[config.mk]
export PLATFORM = ihp-sg13g2
export DESIGN_NAME = dff_pipe
export DESIGN_NICKNAME = d
export VERILOG_FILES = /design/src/rtl/dff_pipe_pkg.sv /design/src/rtl/dff_stage.sv /design/src/rtl/dff_pipe.sv
export SDC_FILE = /design/constraint.sdc
export NUM_CORES = 1
export LEC_CHECK = 0
export ABC_AREA = 1
export CAP_MARGIN = 20
export CORE_ASPECT_RATIO = 1.5
export CORE_MARGIN = 35
export CORE_UTILIZATION = 30
export CTS_BUF_LIST = sg13g2_buf_16
export CTS_CLUSTER_SIZE = 4
export DETAILED_ROUTE_END_ITERATION = 12
export DONT_BUFFER_PORTS = 1
export PLACE_DENSITY = 0.42
export SLEW_MARGIN = 20
export SYNTH_ARGS = -nofsm -noshare
export SYNTH_HDL_FRONTEND = slang
export SYNTH_SLANG_ARGS = --single-unit
[constraint.sdc]
create_clock -name clk -period 0.8 [get_ports clk]
set_clock_uncertainty 0.1 [all_clocks]
set_input_delay 0.04 -clock clk [delete_from_list [all_inputs] [get_ports clk]]
set_output_delay 0.04 -clock clk [all_outputs]
set_load 0.01 [all_outputs]
[src/rtl/dff_pipe_pkg.sv]
// Shared sizing helpers and defaults for the dff_pipe delay line.
// The stage struct depends on WIDTH, so each module declares it locally.
package dff_pipe_pkg;

    localparam int DEF_WIDTH = 8;
    localparam int DEF_DEPTH = 4;

    function automatic int occ_w(input int depth);
        return $clog2(depth + 1);
    endfunction

    function automatic int tap_w(input int depth);
        return (depth > 1) ? $clog2(depth) : 1;
    endfunction

endpackage

[src/rtl/dff_stage.sv]
// One pipeline register stage: valid bit plus data word.
// Asynchronous reset, synchronous clear and shift enable.
module dff_stage
    import dff_pipe_pkg::*;
#(
    parameter int               WIDTH   = DEF_WIDTH,
    parameter logic [WIDTH-1:0] RST_VAL = '0
) (
    input  logic             clk,
    input  logic             rst_n,
    input  logic             en,
    input  logic             clr,
    input  logic             valid_in,
    input  logic [WIDTH-1:0] data_in,
    output logic             valid_out,
    output logic [WIDTH-1:0] data_out
);

    logic             valid_q, valid_d;
    logic [WIDTH-1:0] data_q, data_d;

    always_comb begin
        valid_d = valid_q;
        data_d  = data_q;
        if (clr) begin
            valid_d = 1'b0;
            data_d  = RST_VAL;
        end else if (en) begin
            valid_d = valid_in;
            data_d  = data_in;
        end
    end

    always_ff @(posedge clk or negedge rst_n) begin
        if (!rst_n) begin
            valid_q <= 1'b0;
            data_q  <= RST_VAL;
        end else begin
            valid_q <= valid_d;
            data_q  <= data_d;
        end
    end

    assign valid_out = valid_q;
    assign data_out  = data_q;

endmodule

[src/rtl/dff_pipe.sv]
// Stallable fixed-latency delay line of DEPTH stages carrying {valid, data},
// with synchronous clear, a stage tap and a registered occupancy counter.
module dff_pipe
    import dff_pipe_pkg::*;
#(
    parameter int               WIDTH   = DEF_WIDTH,
    parameter int               DEPTH   = DEF_DEPTH,
    parameter logic [WIDTH-1:0] RST_VAL = '0,
    localparam int              TAPW    = tap_w(DEPTH),
    localparam int              OCCW    = occ_w(DEPTH)
) (
    input  logic             clk,
    input  logic             rst_n,
    input  logic             en,
    input  logic             clr,
    input  logic             din_valid,
    input  logic [WIDTH-1:0] din,
    output logic             dout_valid,
    output logic [WIDTH-1:0] dout,
    input  logic [TAPW-1:0]  tap_sel,
    output logic             tap_valid,
    output logic [WIDTH-1:0] tap_data,
    output logic [OCCW-1:0]  occ
);

    typedef struct packed {
        logic             valid;
        logic [WIDTH-1:0] data;
    } stage_t;

    stage_t           stage_in [DEPTH];
    logic [DEPTH-1:0] valid_vec;
    logic [WIDTH-1:0] data_arr [DEPTH];

    assign stage_in[0] = {din_valid, din};

    for (genvar i = 0; i < DEPTH; i++) begin : g_stage
        if (i > 0) begin : g_link
            assign stage_in[i] = {valid_vec[i-1], data_arr[i-1]};
        end
        dff_stage #(
            .WIDTH   (WIDTH),
            .RST_VAL (RST_VAL)
        ) u_stage (
            .clk       (clk),
            .rst_n     (rst_n),
            .en        (en),
            .clr       (clr),
            .valid_in  (stage_in[i].valid),
            .data_in   (stage_in[i].data),
            .valid_out (valid_vec[i]),
            .data_out  (data_arr[i])
        );
    end

    assign dout_valid = valid_vec[DEPTH-1];
    assign dout       = data_arr[DEPTH-1];

    // Counter tracks entry/exit of valid words instead of summing valid bits.
    logic [OCCW-1:0] occ_q, occ_d;

    always_comb begin
        occ_d = occ_q;
        if (clr) begin
            occ_d = '0;
        end else if (en) begin
            if (din_valid && !valid_vec[DEPTH-1]) begin
                occ_d = occ_q + OCCW'(1);
            end else if (!din_valid && valid_vec[DEPTH-1]) begin
                occ_d = occ_q - OCCW'(1);
            end
        end
    end

    always_ff @(posedge clk or negedge rst_n) begin
        if (!rst_n) begin
            occ_q <= '0;
        end else begin
            occ_q <= occ_d;
        end
    end

    assign occ = occ_q;

    always_comb begin
        tap_valid = 1'b0;
        tap_data  = RST_VAL;
        for (int i = 0; i < DEPTH; i++) begin
            if (tap_sel == TAPW'(i)) begin
                tap_valid = valid_vec[i];
                tap_data  = data_arr[i];
            end
        end
    end

    // Low after any reset until the first edge, so checks spanning an
    // asynchronous reset pulse between two edges are skipped.
    logic armed_q, armed_d;

    always_comb begin
        armed_d = 1'b1;
    end

    always_ff @(posedge clk or negedge rst_n) begin
        if (!rst_n) begin
            armed_q <= 1'b0;
        end else begin
            armed_q <= armed_d;
        end
    end

    a_load: assert property (@(posedge clk) disable iff (!rst_n)
        en && !clr |=> !armed_q || ({valid_vec[0], data_arr[0]} == $past({din_valid, din})))
        else $error("dff_pipe stage0 load error at %0t", $time);

    a_clear: assert property (@(posedge clk) disable iff (!rst_n)
        clr |=> (occ_q == '0) && !valid_vec[DEPTH-1])
        else $error("dff_pipe clear error at %0t", $time);

    a_hold: assert property (@(posedge clk) disable iff (!rst_n)
        !en && !clr |=> !armed_q || ($stable(occ_q) && $stable(data_arr[DEPTH-1])))
        else $error("dff_pipe hold error at %0t", $time);

    a_occ: assert property (@(posedge clk) disable iff (!rst_n)
        int'(occ_q) == $countones(valid_vec))
        else $error("dff_pipe occupancy error at %0t", $time);

endmodule
==> metrics.csv, run 1 <==
metric,value,unit
status,finished with violations,
violations,"hold timing, setup timing",
worst_slack,-68.3,ps
drv_fanout,0,
cp_data_arrival_time,810,ps
final_common_cell,inv_1,
metal4_length,17,um
antenna_found_initial,0,
cp_max_fo,4,
io_pins,36,
hold_path_class,in2async,
dp_hpwl,5480,um
rsz0062_at_grt,yes,
syn_avg_cell_area,15.8,um^2
seq_area,1930,um^2
critPathCaptureType,register,
drc,0,
antenna_left,0,
metal2_length,4230,um
leakage,0.459,uW
ys_ff_latch,39,
total_power,5370,uW
post_dp_cell_area,3700,um^2
core-area,11400,um^2
final_cell_area,4490,um^2
setup_viol,4,
yosysSeqAreaShare,53.4,%
clockBufferDepth,2,
critPathLaunchType,register,
areaGrowthSynthToFinish,25.5,%
powerDensity,1200,nW/um^2
syn_area,3580,um^2
ctsHtreeMaxLevel,3,
grt_pass1_vias,1663,
criticalPathCategory,reg2reg,
layout_common_cells,"inv_1, nand2_2, o21ai_1, buf_1, dfrbpq_1",
route.metal3.wl,3460,um
rows,34,
fmax,1150,MHz
fill_cells,734,
port_buffers,0,
die_w,159,um
grt_first_pass_wirelength,11600,um
wire_per_inst,27.2,um
period_minus_slack,868,ps
synth.distinct_cells,19,
cts.sinks,39,
cts_buffers,9,
synth_nets,241,
drtIter0Drc,66,
firstDrtPassIters,4,
worst_pin_slew,225,ps
yosys_warnings,1,
hold_slack,-123,ps
finalHoldViolCount,40,
wl,7710,um
die_area,32400,um^2
tap_cells,0,
yosysTopAreaCell,dfrbpq_1,
slew_violations,0,
required,740,ps
nNetsFinal,294,
cts-root-buf,buf_16,
dieHeight,204,um
drive_gt1_share,29.2,%
grt_usage,3.32,%
clk_latency,160,ps
rrSetupSlack,-70,ps
synth_area_leaders,"dfrbpq_1, nand2_2, o21ai_1",
start_util,31.3,%
grt_overflow_total,0,
path_clk_slew,20,ps
worst_ir_drop_vdd,7.15,mV
maxCapViolations,0,
fin_util,39.3,%
r2r_cells,7,
antennaDiodeCount,0,
num_vias,1529,
grt_max_degree,40,
fin_crit_sh,109,%
r2r_start,g_stage[3].u_stage.valid_out,
synthCells,226,
multi_input_area,1260,um^2
avgViaCountPerCell,5.38,
max_slew_margin,91.0,%
yosys.area.top_type_share,53.4,%
cts_tree,done,
gp_congestion,0.492,
r2r-end,occ[2],
==> sequential cells by signal (all words and copies together), names as in the netlist <==
| signal | flops |
|---|---|
| occ | 3 |
| g_stage.u_stage.data_out | 32 |
| g_stage.u_stage.valid_out | 4 |
==> worst max-delay path, stage by stage (launching register included) <==
cell and delay, ps:
dfrbpq_2 190, inv_4 30, nand2_2 60, a21oi_2 100, buf_2 100, nand2_2 50, nand2b_2 30, nor2b_2 80
==> how the worst max path moves through the flow <==
stage                                       startpoint     end  slack (ps)  depth (start not counted)
after global placement    g_stage[3].u_stage.valid_out  occ[1]         -10                          4
after detailed placement  g_stage[3].u_stage.valid_out  occ[1]         -30                          4
final                     g_stage[3].u_stage.valid_out  occ[2]         -70                          7
after CTS                 g_stage[3].u_stage.valid_out  occ[1]         -40                          4
after global routing      g_stage[3].u_stage.valid_out  occ[2]        -130                          7
after floorplan                                 occ[1]  occ[2]          -7                          5
==> cells in the mapped netlist <==
master / n
inv_4: 1
nand4_1: 1
buf_4: 4
buf_8: 3
inv_2: 2
dfrbpq_1: 39
a22oi_1: 15
nor2_2: 2
a21oi_1: 1
nand2_1: 25
a21oi_2: 1
nor2_1: 1
nand2_2: 32
buf_1: 8
inv_1: 40
nand3_1: 10
nand2b_2: 1
o21ai_1: 37
nor2b_2: 3
==> metrics by stage <==
step | cells | hold slack [ps] | setup WS (ps) | setup TNS, ps
6_report | 284 | -123 | -68.3 | -155
5_1_grt | 284 | -128 | -128 | -583
4_1_cts | 276 | -111 | -43.2 | -109
3_5_place_dp | 244 | 54.0 | -34.4 | -66.7
3_3_place_gp | 244 | 53.5 | -12.9 | -16.7
2_1_floorplan | 226 | 37.0 | -7.03 | -7.03
==> power breakdown <==
group	internal [uW]	switching, uW
Combinational	125	138
Clock	1660	690
Sequential	2720	32.0
Total	4510	861
==> final cells by class <==
cell class	count	share of cell area, %
flip-flops and latches	39	43.0
multi-input cells	129	28.0
repair buffers	57	13.6
clock buffers	9	9.09
inverters	43	5.46
clock inverters	7	0.849
==> cell families (layout without fill, tap and decap cells) <==
kind of cell	after synthesis	after routing	synth area share [%]
AO/OA/AOI/OAI	54	54	14.6
buffers and inverters	58	116	12.0
flip-flops	39	39	53.4
AND/OR/NAND/NOR	75	75	19.9
==> timing repair <==
item | in CTS | in global routing
hold buffers | 12 | 1
resized for setup | 9 | 11
endpoints found under the setup margin | 6 | 13
endpoints found under the hold margin | 53 | 41
pin swaps | 2 | 8
setup buffers | 4 | 8
==> metal layers <==
layer / part of all wire [%] / vias up / GRT usage [%]
Metal2: 55 / 663 / 7.87
Metal5: 0 / - / 0
Metal4: 0.22 / 0 / 0
Metal3: 45 / 4 / 5.63
Metal1: - / 862 / -
Power figures use the tool's default switching activity.
==> inputs of run 2 (changes only) <==
ABC_AREA = 0   (was 1)
SYNTH_HIERARCHICAL = 1   (was unset)
==> run 2 against run 1 <==
  * The flow still finishes with violations (hold timing, setup timing)
  * Core utilization is 4.0 points lower
  * Sequential share of layout area rose by 5.3 points
  * Setup slack lost 20 ps
  * Critical path type unchanged
  * Critical endpoint is now occ[1]
  * Largest cell class unchanged
==> metrics.csv, run 2 <==
metric,value,unit,change
route.metal3.wl,3270,um,-5.5%
p_sw,729,uW,-15%
grtUsagemetal2,6.83,%,-1.0 points
p_comb_share,3.1,%,-1.8 points
wire_per_inst,33.8,um,+24%
criticalPathCategory,reg2reg,,
ys_ff_latch,39,,unchanged
post-cts-setup-buffers,0,,-4
maxCapViolations,0,,unchanged
antennaDiodeCount,0,,unchanged
yosys.area.top_type_share,54.5,%,+1.0 points
avgViaCountPerCell,6.58,,+22%
yosys_warnings,7,,+6
rows,34,,unchanged
synth_ff_type,dfrbpq_1,,
r2r_cells,5,,-2
min_path_cells,1,,
cpMaxStageDelayCell,dfrbpq_2,,
grt_overflow_total,0,,unchanged
critPathMaxStageDelay,180,ps,about the same
nNetsFinal,214,,-27%
worst_pin_slew,120,ps,-105 ps
cts-root-buf,buf_16,,
grtUsagemetal3,5.27,%,-0.36 points
hold_path_class,in2reg,,
cts.sinks,39,,unchanged
tap_cells,0,,unchanged
yosysTopAreaCell,dfrbpq_1,,
status,finished with violations,,
port_buffers,0,,unchanged
worst_ir_drop_vdd,7.76,mV,+8.4%
ctsHtreeMaxLevel,3,,unchanged
drv_fanout,0,,unchanged
switching_share,14.0,%,-2.1 points
synthCells,181,,-20%
cts_buffers,9,,unchanged
clockBufferDepth,2,,unchanged
seqPwrFrac,52.5,%,+1.2 points
synth_nets,196,,-19%
slew_violations,0,,unchanged
syn_avg_cell_area,19.4,um^2,+22%
hold_slack,-165,ps,-41.3 ps
crit_buf_inv,1,,-1
layout_common_cells,"nand2b_1, nand2_1, a21oi_1, dfrbpq_1",,
place.detailed.instances,183,,-25%
setup_viol,3,,-1
largest_register_ffs,32,,unchanged
die_w,158,um,-0.54%
final_cells,203,,-29%
start_util,31.1,%,-0.27 points
antenna_found_initial,0,,unchanged
cp_max_fo,3,,-1
synth.most_common_cell,dfrbpq_1,,
metal4_usage,0,%,unchanged
dieHeight,202,um,-0.64%
clk_latency,160,ps,about the same
metal4_length,3,um,-82%
grt_usage,3.00,%,-0.32 points
fin_crit_sh,111,%,+2.4 points
cp_data_arrival_time,830,ps,+20 ps
path_clk_slew,20,ps,about the same
leakage,0.475,uW,+3.6%
yosysSeqAreaShare,54.5,%,+1.0 points
drc,0,,unchanged
die_area,32000,um^2,-1.2%
grt_first_pass_wirelength,10200,um,-12%
num_vias,1335,,-13%
grt_pass1_vias,1370,,-18%
drtIter0Drc,70,,+6.1%
finalHoldViolCount,78,,+95%
firstDrtPassIters,4,,unchanged
syn_area,3510,um^2,-1.9%
finalSetupTns,-201,ps,-45.9 ps
fmax,1130,MHz,-2.2%
critPathCaptureType,register,,
antenna_left,0,,unchanged
critPathLaunchType,register,,
synth.top_cells.by_count,"dfrbpq_1, nand2_1, nand2b_1",,
fill_cells,727,,-0.95%
drive_gt1_share,12.3,%,-17 points
worstPathCellList,nand2b_1 -> buf_1 -> o21ai_1 -> nand2_1 -> mux2_1,,
synth_area_leaders,"dfrbpq_1, mux4_1, nand2b_1",,
grt_max_degree,75,,+88%
metal2_length,3590,um,-15%
p_int,4490,uW,-0.43%
rsz0062_at_grt,yes,,
required,740,ps,about the same
worst_slack,-87.9,ps,-19.6 ps
core-area,11300,um^2,-1.1%
period_minus_slack,888,ps,+19.6 ps
wl,6860,um,-11%
areaGrowthSynthToFinish,13.8,%,
cts_tree,done,,
powerDensity,1310,nW/um^2,+9.3%
grt-busiest-layer,Metal2,,
gp_congestion,0.512,,+3.9%
io_pins,36,,unchanged
crit_family,flip-flops,,
synth.distinct_cells,18,,-1
crit_cells,5,,-2
violations,"hold timing, setup timing",,
p_clk_share,44.4,%,+0.6 points
dp_hpwl,4640,um,-15%
max_slew_margin,95.2,%,+4.2 points
[run 2: changes by cell type in the layout (fill, tap and decap cells not counted), sizes merged, moves of 20 or more]
| cell | change |
|---|---|
| a21oi | +35 |
| buf | -37 |
| inv | -42 |
| nand2 | -20 |
| nand2b | +36 |
| o21ai | -36 |
[run 2: worst paths after layout]
| kind | from | to | slack [ps] |
|---|---|---|---|
| hold / removal | clr | g_stage[0].u_stage/data_out[3] | -160 |
| max in group asynchronous | rst_n | g_stage[2].u_stage/data_out[3] | 680 |
| min in group asynchronous | rst_n | g_stage[0].u_stage/data_out[7] | -120 |
| hold reg to reg | g_stage[1].u_stage/data_out[6] | g_stage[2].u_stage/data_out[6] | 200 |
| setup reg to reg | occ[0] | occ[1] | -90 |
| setup / recovery | occ[0] | occ[1] | -90 |
[run 2: timing repair]
| item | in CTS | in global routing |
|---|---|---|
| pin swaps | 2 | 0 |
| resized for setup | 2 | 7 |
| hold endpoints to repair | 78 | 77 |
| setup endpoints to repair | 6 | 12 |
[run 2: cell type report]
cell class	instances	area (um^2)	share of cell area (%)
clock buffer	9	408	10.2
sequential	39	1930	48.3
clock inverter	6	32.7	0.818
inverter	2	10.9	0.273
timing repair buffer	13	142	3.55
multi-input combinational	134	1470	36.9
[run 2: logic make-up (layout without fill, tap and decap cells)]
| kind of cell | Yosys count | in the layout | share of synthesized area, % |
|---|---|---|---|
| compound gates | 38 | 38 | 10.6 |
| xor+xnor | 2 | 2 | 0.828 |
| buf+inv | 8 | 30 | 3.67 |
| flops | 39 | 39 | 54.5 |
| mux | 11 | 11 | 10.8 |
| simple gates | 83 | 83 | 19.6 |
[run 2: stage by stage]
step | worst slack [ps] | total power (uW) | area (um^2) | util (%)
6_report | -87.9 | 5210 | 3990 | 35.4
4_1_cts | -80.1 | 5260 | 3900 | 34.5
2_1_floorplan | -70.9 | 2920 | 3510 | -
5_1_grt | -126 | 5350 | 3990 | 35.4
3_3_place_gp | -40.2 | 2890 | 3450 | 30.6
3_5_place_dp | -79.4 | 2900 | 3450 | 30.6
[run 2: power groups by stage]
| stage | combinational, uW | sequential, uW | clock, uW |
|---|---|---|---|
| 6_report | 163 | 2740 | 2320 |
| 5_1_grt | 175 | 2740 | 2440 |
| 4_1_cts | 149 | 2730 | 2370 |
| 3_5_place_dp | 149 | 2750 | 0 |
| 3_3_place_gp | 145 | 2750 | 0 |
| 2_1_floorplan | 171 | 2750 | 0 |
[run 2: metal layers]
layer | vias to the layer above | part of all wire (%)
Metal5 | - | 0
Metal3 | 2 | 48
Metal1 | 699 | -
Metal2 | 634 | 52
Metal4 | 0 | 0.044
==> inputs of run 3 (changes only) <==
PLACE_DENSITY = 0.53   (was 0.42)
SYNTH_HIERARCHICAL = unset   (was 1)
==> run 3 against run 2 <==
  * The run still ends with hold timing, setup timing unresolved
  * Critical path depth down 1
  * Critical path type unchanged
  * Global-route usage is essentially flat
  * Setup slack gained 43 ps
  * Fmax grew 5.1%
  * Hold slack better by 5.1 ps
  * Final cell count up 1.5%
  * Core utilization is 0.42 points lower
  * Critical endpoint is now occ[2]
==> metrics.csv, run 3 <==
metric,value,unit,change
synth.top_cells.by_count,"nand2_1, dfrbpq_1, a21oi_1",,
dieHeight,203,um,+0.17%
cts_buffers,9,,unchanged
holdCritStartpoint,clr,,
leakage,0.482,uW,+1.5%
worst_slack,-45.0,ps,+42.8 ps
wire_per_inst,34.1,um,+1.0%
cp_data_arrival_time,780,ps,-50 ps
slew_violations,0,,unchanged
rrSetupSlack,-50,ps,+40 ps
setup_viol,3,,unchanged
gp_congestion,0.493,,-3.7%
place.detailed.instances,185,,+1.1%
grt_overflow_total,0,,unchanged
grt_max_degree,41,,-45%
yosysSeqAreaShare,54.2,%,-0.28 points
ys_ff_latch,39,,unchanged
largest_register_ffs,32,,unchanged
drv_fanout,0,,unchanged
grt_first_pass_wirelength,10400,um,+1.8%
powerDensity,1320,nW/um^2,+1.0%
syn_area,3530,um^2,+0.52%
r2r_start,g_stage[3].u_stage.valid_out,,
fmax,1180,MHz,+5.1%
drc,0,,unchanged
grt_usage,3.00,%,about the same
synth_ff_type,dfrbpq_1,,
synth.distinct_cells,20,,+2
clockBufferDepth,2,,unchanged
cp-startpoint,g_stage[3].u_stage.valid_out,,
final_cells,206,,+1.5%
firstDrtPassIters,4,,unchanged
hold_path_class,in2reg,,
status,finished with violations,,
worst_ir_drop_vdd,8.87,mV,+14%
avgViaCountPerCell,6.53,,-0.64%
nNetsFinal,216,,+0.93%
drive_gt1_share,11.7,%,-0.66 points
fin_crit_sh,106,%,-5.4 points
drtIter0Drc,89,,+27%
criticalPathCategory,reg2reg,,
antenna_found_initial,0,,unchanged
die_w,159,um,+0.15%
post-place-ws,-16.2,ps,+63.2 ps
rsz0062_at_grt,yes,,
synthCells,195,,+7.7%
maxCapViolations,0,,unchanged
synth_nets,210,,+7.1%
synth_area_leaders,"dfrbpq_1, nand2_1, mux4_1",,
finalSetupTns,-84.4,ps,+117 ps
cp_max_fo,3,,unchanged
die_area,32100,um^2,+0.31%
path_clk_slew,20,ps,about the same
antenna_left,0,,unchanged
syn_avg_cell_area,18.1,um^2,-6.7%
max_slew_margin,93.8,%,-1.4 points
ctsHtreeMaxLevel,3,,unchanged
rows,34,,unchanged
core-area,11400,um^2,+0.55%
tap_cells,0,,unchanged
final_common_cell,nand2_1,,
total_power,5240,uW,+0.40%
synth.most_common_cell,nand2_1,,
finalHoldViolCount,78,,unchanged
yosysTopAreaCell,dfrbpq_1,,
period_minus_slack,845,ps,-42.8 ps
start_util,31.1,%,about the same
yosys_warnings,1,,-6
dp_hpwl,4750,um,+2.3%
num_vias,1346,,+0.82%
critPathCaptureType,register,,
violations,"hold timing, setup timing",,
required,740,ps,about the same
clk_latency,160,ps,about the same
critPathLaunchType,register,,
io_pins,36,,unchanged
wl,7030,um,+2.5%
cts.sinks,39,,unchanged
cts-root-buf,buf_16,,
areaGrowthSynthToFinish,12.5,%,
grt_pass1_vias,1357,,-0.95%
yosys.area.top_type_share,54.2,%,-0.28 points
worst_pin_slew,156,ps,+36.3 ps
cts_tree,done,,
port_buffers,0,,unchanged
layout_common_cells,"nand2_1, a21oi_1, dfrbpq_1, mux4_1, buf_16",,
hold_slack,-159,ps,+5.07 ps
antennaDiodeCount,0,,unchanged
## run 3: final timing paths
path / endpoint / depth (start not counted)
setup / recovery: occ[2] / 4
hold / removal: occ[2] / 1
setup reg to reg: occ[2] / 4
hold reg to reg: g_stage[2].u_stage.data_out[3] / 2
max in group asynchronous: g_stage[0].u_stage.data_out[0] / 0
min in group asynchronous: g_stage[2].u_stage.data_out[7] / 0
## run 3: repair_timing
item | in CTS | in global routing
gates resized for setup | 2 | 4
setup buffers | 0 | 0
endpoints found under the hold margin | 78 | 78
setup endpoints to repair | 4 | 8
## run 3: critical path, cell delays in order, from the launching register on
cell and delay [ps]:
dfrbpq_2 190, nor2b_2 130, a22oi_1 90, or3_1 150, a21oi_1 70
## run 3: final cells by class
| class | instances | area (um^2) |
|---|---|---|
| Inverter | 1 | 7.26 |
| Fill cell | 725 | 7380 |
| Clock inverter | 7 | 38.1 |
| Timing Repair Buffer | 17 | 220 |
| Clock buffer | 9 | 408 |
| Sequential cell | 39 | 1920 |
| Multi-Input combinational cell | 133 | 1370 |
## run 3: logic make-up (layout without fill, tap and decap cells)
group                  Yosys count  after routing  share of synthesized area (%)
flip-flops                      39             39                           54.2
AO/OA/AOI/OAI                   40             40                           10.3
XOR/XNOR                         1              1                          0.412
multiplexers                    11             11                           10.8
buffers and inverters           23             34                           6.95
AND/OR/NAND/NOR                 81             81                           17.3
## run 3: routing by layer
layer	track usage, %	up-vias	routed length (um)
Metal1	-	699	-
Metal2	7.80	637	3890
Metal3	4.54	10	3090
Metal4	0	0	49
Metal5	0	-	0
## run 3: power by group
| part | switching [uW] | internal, uW |
|---|---|---|
| Combinational | 58.4 | 106 |
| Sequential | 24.7 | 2710 |
| Clock | 677 | 1660 |
## run 3: stage by stage
stage | area (um^2) | utilization (%) | hold WS, ps
2_1_floorplan | 3530 | - | 37.0
3_3_place_gp | 3430 | 30.2 | 31.7
3_5_place_dp | 3430 | 30.2 | 35.4
4_1_cts | 3880 | 34.2 | -143
5_1_grt | 3970 | 34.9 | -134
6_report | 3970 | 34.9 | -159
